**src/rtl/peripheral_input_conditioner.sv**
```systemverilog
// Board-pin conditioner: synchronises and debounces buttons and switches, then derives edge pulses
// and per-button sticky press/overflow flags for the CPU-facing status bus.
module peripheral_input_conditioner #(
    parameter int NUM_BUTTONS     = 5,
    parameter int NUM_SWITCHES    = 16,
    parameter int DEBOUNCE_CYCLES = 100000,
    parameter int SYNC_STAGES     = 2
) (
    input  logic                                clk,
    input  logic                                rst,
    input  logic [NUM_BUTTONS-1:0]              buttons_raw,
    input  logic [NUM_SWITCHES-1:0]             switches_raw,
    output logic [NUM_BUTTONS+NUM_SWITCHES-1:0] status_bus,
    output logic [NUM_BUTTONS-1:0]              press_pulse,
    output logic [NUM_BUTTONS-1:0]              release_pulse,
    output logic [NUM_SWITCHES-1:0]             switch_pulse,
    output logic [NUM_BUTTONS-1:0]              press_pending,
    output logic [NUM_BUTTONS-1:0]              press_overflow,
    input  logic [NUM_BUTTONS-1:0]              event_clear,
    output logic                                any_pending
);

    localparam int N  = NUM_BUTTONS + NUM_SWITCHES;
    localparam int CW = $clog2(DEBOUNCE_CYCLES + 1);

    typedef enum logic {
        ST_STABLE  = 1'b0,
        ST_PENDING = 1'b1
    } deb_state_e;

    // Buttons occupy the MSBs throughout, so stable_q maps directly onto status_bus.
    logic [N-1:0]           raw;
    logic [N-1:0]           sync;
    logic [N-1:0]           sync_q [SYNC_STAGES];
    deb_state_e             state_q [N];
    logic [CW-1:0]          cnt_q [N];
    logic [N-1:0]           stable_q;
    logic [N-1:0]           rise_q;
    logic [N-1:0]           fall_q;
    logic [NUM_BUTTONS-1:0] pend_q;
    logic [NUM_BUTTONS-1:0] pend_d;
    logic [NUM_BUTTONS-1:0] ovf_q;
    logic [NUM_BUTTONS-1:0] ovf_d;
    logic [NUM_BUTTONS-1:0] press_evt;

    assign raw  = {buttons_raw, switches_raw};
    assign sync = sync_q[SYNC_STAGES-1];

    always_ff @(posedge clk) begin
        if (rst) begin
            for (int k = 0; k < SYNC_STAGES; k++) begin
                sync_q[k] <= '0;
            end
        end else begin
            sync_q[0] <= raw;
            for (int k = 1; k < SYNC_STAGES; k++) begin
                sync_q[k] <= sync_q[k-1];
            end
        end
    end

    // Pulses are written in the same edge as the stable bit so both become visible together.
    always_ff @(posedge clk) begin
        if (rst) begin
            stable_q <= '0;
            rise_q   <= '0;
            fall_q   <= '0;
            for (int i = 0; i < N; i++) begin
                state_q[i] <= ST_STABLE;
                cnt_q[i]   <= '0;
            end
        end else begin
            rise_q <= '0;
            fall_q <= '0;
            for (int i = 0; i < N; i++) begin
                case (state_q[i])
                    ST_STABLE: begin
                        if (sync[i] != stable_q[i]) begin
                            if (DEBOUNCE_CYCLES == 1) begin
                                stable_q[i] <= sync[i];
                                rise_q[i]   <= sync[i];
                                fall_q[i]   <= ~sync[i];
                            end else begin
                                cnt_q[i]   <= CW'(1);
                                state_q[i] <= ST_PENDING;
                            end
                        end
                    end
                    ST_PENDING: begin
                        if (sync[i] == stable_q[i]) begin
                            cnt_q[i]   <= '0;
                            state_q[i] <= ST_STABLE;
                        end else if (cnt_q[i] == CW'(DEBOUNCE_CYCLES - 1)) begin
                            stable_q[i] <= sync[i];
                            rise_q[i]   <= sync[i];
                            fall_q[i]   <= ~sync[i];
                            cnt_q[i]    <= '0;
                            state_q[i]  <= ST_STABLE;
                        end else begin
                            cnt_q[i] <= cnt_q[i] + CW'(1);
                        end
                    end
                endcase
            end
        end
    end

    // A press arriving with a clear sets pending but the clear still consumes any old overflow.
    always_comb begin
        press_evt = rise_q[N-1:NUM_SWITCHES];
        pend_d    = (pend_q & ~event_clear) | press_evt;
        ovf_d     = (ovf_q & ~event_clear) | (press_evt & pend_q & ~event_clear);
    end

    always_ff @(posedge clk) begin
        if (rst) begin
            pend_q <= '0;
            ovf_q  <= '0;
        end else begin
            pend_q <= pend_d;
            ovf_q  <= ovf_d;
        end
    end

    assign status_bus     = stable_q;
    assign press_pulse    = rise_q[N-1:NUM_SWITCHES];
    assign release_pulse  = fall_q[N-1:NUM_SWITCHES];
    assign switch_pulse   = rise_q[NUM_SWITCHES-1:0] | fall_q[NUM_SWITCHES-1:0];
    assign press_pending  = pend_q;
    assign press_overflow = ovf_q;
    assign any_pending    = |pend_q;

endmodule

```
**config.mk**
```make
export PLATFORM = asap7
export DESIGN_NAME = peripheral_input_conditioner
export DESIGN_NICKNAME = d
export VERILOG_FILES = /design/src/rtl/peripheral_input_conditioner.sv
export SDC_FILE = /design/constraint.sdc
export NUM_CORES = 1
export LEC_CHECK = 0
export BUFFER_PORTS_ARGS = -buffer_cell BUFx2_ASAP7_75t_R
export CORE_ASPECT_RATIO = 0.5
export CORE_MARGIN = 2
export CORE_UTILIZATION = 45
export CORNER = BC
export CTS_CLUSTER_DIAMETER = 10
export DETAILED_ROUTE_END_ITERATION = 16
export PLACE_DENSITY_LB_ADDON = 0.08
export SETUP_SLACK_MARGIN = 50.0
export SLEW_MARGIN = 20
export SYNTH_ARGS = -nofsm -noshare
export SYNTH_HDL_FRONTEND = slang
export SYNTH_SLANG_ARGS = --single-unit
export TNS_END_PERCENT = 5
```
**constraint.sdc**
```tcl
# times in ps, capacitances in fF
create_clock -name clk -period 320 [get_ports clk]
set_input_delay 64 -clock clk [delete_from_list [all_inputs] [get_ports clk]]
set_output_delay 64 -clock clk [all_outputs]
set_load 5 [all_outputs]
```
Word level (Yosys, flattened, before mapping). Memory sizes are Yosys's and may differ from the RTL's. Index checks and enable logic that the tools add are counted.

Output and inout bits: 58. Bits in writable memories: 420. Memories: 3. Logic and storage cells: 966. Input bits: 28. Register bits: 73.

Memory list: cnt_q (words 21, bits a word 17, rd ports 21, clocked after Yosys merged registers in 0, write ports 21, RTL line 36) `logic [CW-1:0] cnt_q [N];`; sync_q (words 2, bits a word 21, rd ports 2, clocked after Yosys merged registers in 0, write ports 2, RTL line 34) `logic [N-1:0] sync_q [SYNC_STAGES];`; state_q (words 21, bits a word 1, rd ports 21, clocked after Yosys merged registers in 0, write ports 21, RTL line 35) `deb_state_e state_q [N];`.

Multiplexer cells: 530. Bitwise gates (word level): 241. Equal/unequal tests: 63. Reduce and logical (&&, ||, !) cells: 43. Add/sub/neg operators: 21.

Operators by type and width (count): 2-to-1 mux 17 bit (84); 2-to-1 mux 1 bit (444); adder 17 x 1 -> 17 bit, second input constant (21); == test 17 bit, second input constant (21); OR 1 bit (149); inverter 1 bit (84); OR reduction 4 bit (21); AND reduction 3 bit (21); 2-to-1 mux 21 bit (2); == test 1 bit (21); != test 1 bit (21); AND 5 bit (4); OR 16 bit (1); OR 5 bit (2); inverter 5 bit (1); OR reduction 5 bit (1).

Depth between registers and ports, before layout.
Word-level depth: 9. Depth in mapped cells: 8. Gate-level depth less buffers: 5.

Worst setup path before layout. Ideal clock, no wire load.

Kind: input-to-reg. Start point: in rst. End point: mem cnt_q[1][60] (netlist name). Arrival: 227.7 ps. Slack: 77.2 ps. Stages: 8. Library setup time: 15.1 ps. Cell sequence: BUFx2 > INVx2 > BUFx2 > AND3x1 > BUFx2 > BUFx2 > AO21x1 > OA21x2.

RTL lines: from (decl) (RTL line 10) `input logic rst,`; to (decl) (RTL line 36).

==> results.yml <==
pwr:
  pwr-share-clk_pct: 39.7
  power.density_mw_per_mm2: 12360
  p_leak_nw: 209.0
  p_sw_share_pct: 22.31
  p_sw_mw: 0.9364
  combPwrFrac_pct: 3.9
  p_int_mw: 3.260
  seqPwrFrac_pct: 56.4
  peakVddDrop_mv: 5.275
critical_path:
  worstReg2RegEnd: "cnt_q[0][83]$_SDFFCE_PN0P_"
  crit_fanout: 15
  path_class: "reg2reg"
  rr_startpoint: "cnt_q[0][68]$_SDFFCE_PN0P_"
  ff2ff_setup_slack_ps: 67
  critPathLaunch: "cnt_q[0][68]$_SDFFCE_PN0P_"
  cp_data_arrival_time_ps: 322
  cp.required_ps: 389
  reg2regPathDepth: 5
  startpoint_type: "flop"
  end_kind: "flop"
route:
  m4_length_um: 170
  ant_nets: 0
  wl_m2_um: 2230
  vias: 19580
  via_per_inst: 7.534
  drc: 0
  wl_um: 4956
  first_pass_iters: 4
  drt_first_iter_violations: 609
  wl_per_cell_um: 1.907
  wl_m3_um: 2446
clock_network:
  cts_tree: "built"
  clk_pin_slew_ps: 19
  cts_max_level: 1
  cts_buffer_depth: 3
  root_buffer: "BUFx8"
  clock_latency_ps: 76
  cts_setup_buffers: 0
  cts_sinks: 493
  cts_inserted_buffers: 24
outcome:
  run_status: "finished, final reports clean"
sta:
  hold_viol: 0
  slew-limit-headroom_pct: 63.92
  setup-tns-final_ps: 0
  fmax_mhz: 3953
  fin_worst_skew_ps: 9.867
  worstMarginPinSlew_ps: 115.4
  grt_setup_unrepaired: "false"
  setup_viol: 0
  min_period_over_period_pct: 79.06
  report.final.slew_viol_count: 0
  period_minus_slack_ps: 253.0
  setup_slack_ps: 67.02
floorplanning:
  die_area_um2: 956.3
  core.rowCount: 69
  dieWidth_um: 41.78
  start_util_pct: 45.73
  core_area_um2: 702.2
  fp.dieH_um: 22.89
  ioPinCount: 86
worst_hold_path:
  hp-start: "switches_raw[8]"
  hold_depth: 3
  hold_path_end: "sync_q[0][8]$_SDFF_PP0_"
  hold_class: "in2reg"
synthesis:
  synth_warnings: 3
  synth.distinct_cells: 33
  netlist.area_leader.share_pct: 44.77
  syn-num-nets: 2375
  synth_area_leaders: "DFFHQNx1 45%, AND3x1 6.5%, NAND2x1 5.1%"
  synth_top_area_cell: "DFFHQNx1"
  synth_seq_cells: 493
  synth-seq-area-share_pct: 44.77
  syn_avg_cell_area_um2: 0.1368
  syn_inst: 2347
  synthesis.area_um2: 321.1
cells_and_area:
  mostFrequentLayoutCells: "493 x DFFHQNx1, 239 x AND3x1, 191 x INVx1"
  drive_gt1_share_pct: 25.10
  final_common_cell: "DFFHQNx1"
  nNetsFinal: 2436
  diodes: 0
  area_growth_syn_to_layout_pct: 5.698
global_routing:
  grt_pass1_vias: 18360
  grt.total_usage_pct: 6.083
  grt_max_degree: 55
  grt_overflow_total: 0
  grt_pass1_wl_um: 8367
place:
  preCtsSetupSlack_ps: 47.43
  place_congestion: 0.5295
  io_buffers: 85
  dpl.hpwl_um: 3439
run:
  maxCapViolCount: 0
layer usage:
metal / vias to the layer above / track usage (%) / part of all wire [%]
M7: - / 0 / 0
M6: 0 / 0 / 0
M5: 0 / 0.8225 / 2.2
M4: 128 / 1.132 / 3.4
M3: 434 / 12.59 / 49
M2: 10690 / 14.84 / 45
M1: 8327 / - / -
cell type report:
class	instances	area, um2
clock inverter	5	0.6998
inverter	192	8.427
tap	173	5.045
sequential	493	143.8
clock buffer	39	9.754
multi-input combinational	1570	162.1
fill	3529	362.8
timing repair buffer	127	9.667
cell families (layout without fill, tap and decap cells):
kind of cell	Yosys count	count (layout)	share of synthesized area, %
DFF	493	493	44.77
buffers and inverters	284	363	4.763
xor gates and xnor gates	100	100	4.994
and+or+nand+nor	1142	1142	33.04
AOI/OAI and AO/OA	328	328	12.44
worst max-delay path, cell delays in order (launching register included):
cell and delay [ps]:
DFFHQNx1 53, OR4x1 43, OR4x1 32, OR3x1 29, AO21x1 42, OA211x2 43
how the worst max path moves through the flow:
stage                     slack (ps)  depth (start not counted)                    endpoint
after detailed placement          47                          6  cnt_q[1][95]$_SDFFCE_PN0P_
after floorplan                   77                          8  cnt_q[1][60]$_SDFFCE_PN0P_
after global routing              58                          5  cnt_q[0][82]$_SDFFCE_PN0P_
after global placement            47                          6  cnt_q[1][95]$_SDFFCE_PN0P_
final                             67                          5  cnt_q[0][83]$_SDFFCE_PN0P_
after CTS                         61                          3                 any_pending
power by group through the flow:
| stage | clock network (mW) | logic (mW) | registers, mW |
|---|---|---|---|
| 2_1_floorplan | 0 | 0.146 | 2.44 |
| 3_3_place_gp | 0 | 0.157 | 2.45 |
| 3_5_place_dp | 0 | 0.157 | 2.45 |
| 4_1_cts | 1.70 | 0.165 | 2.37 |
| 5_1_grt | 1.76 | 0.173 | 2.36 |
| 6_report | 1.67 | 0.163 | 2.37 |
registers in the layout, summed over array words and instances, names as in the netlist:
register,count
state_q,21
cnt_q,357
press_pending,5
sync_q,42
fall_q,21
status_bus,21
press_overflow,5
rise_q,21
synthesized netlist by cell type:
master	n
AO31x2	21
INVx1	191
AOI211x1	4
BUFx6f	2
NAND2x1	186
AOI21x1	8
AND4x2	1
INVx2	1
XOR2x2	56
OR2x2	80
OA31x2	6
BUFx3	2
NOR2x1	84
OA211x2	65
AO21x1	41
AO22x1	7
OR4x1	132
AND2x2	125
NAND3x1	4
DFFHQNx1	493
OR5x1	56
OAI21x1	121
AND3x1	239
AO21x2	1
AO32x1	14
AND5x1	6
XNOR2x2	44
BUFx2	88
OAI22x1	2
NOR3x1	20
OA21x2	38
OR3x1	162
AND4x1	47
metrics by stage:
step | area (um2) | instances | power (mW) | hold WS (ps) | utilization [%]
finish | 339.4 | 2599 | 4.196 | 9.804 | 48.34
global route | 339.4 | 2599 | 4.299 | 3.764 | 48.34
CTS | 339.4 | 2599 | 4.237 | 5.754 | 48.34
detailed placement | 327.1 | 2529 | 2.605 | 30.19 | 46.58
global placement | 327.1 | 2529 | 2.605 | 30.10 | 46.58
floorplan | 321.1 | 2347 | 2.587 | 29.88 | -
timing repair:
action / 4_1_cts / 5_1_grt
hold buffers: 26 / 0
endpoints found under the hold margin: 26 / 0
resized for setup: 0 / 0
No activity file was read; power rests on OpenSTA's default activity.
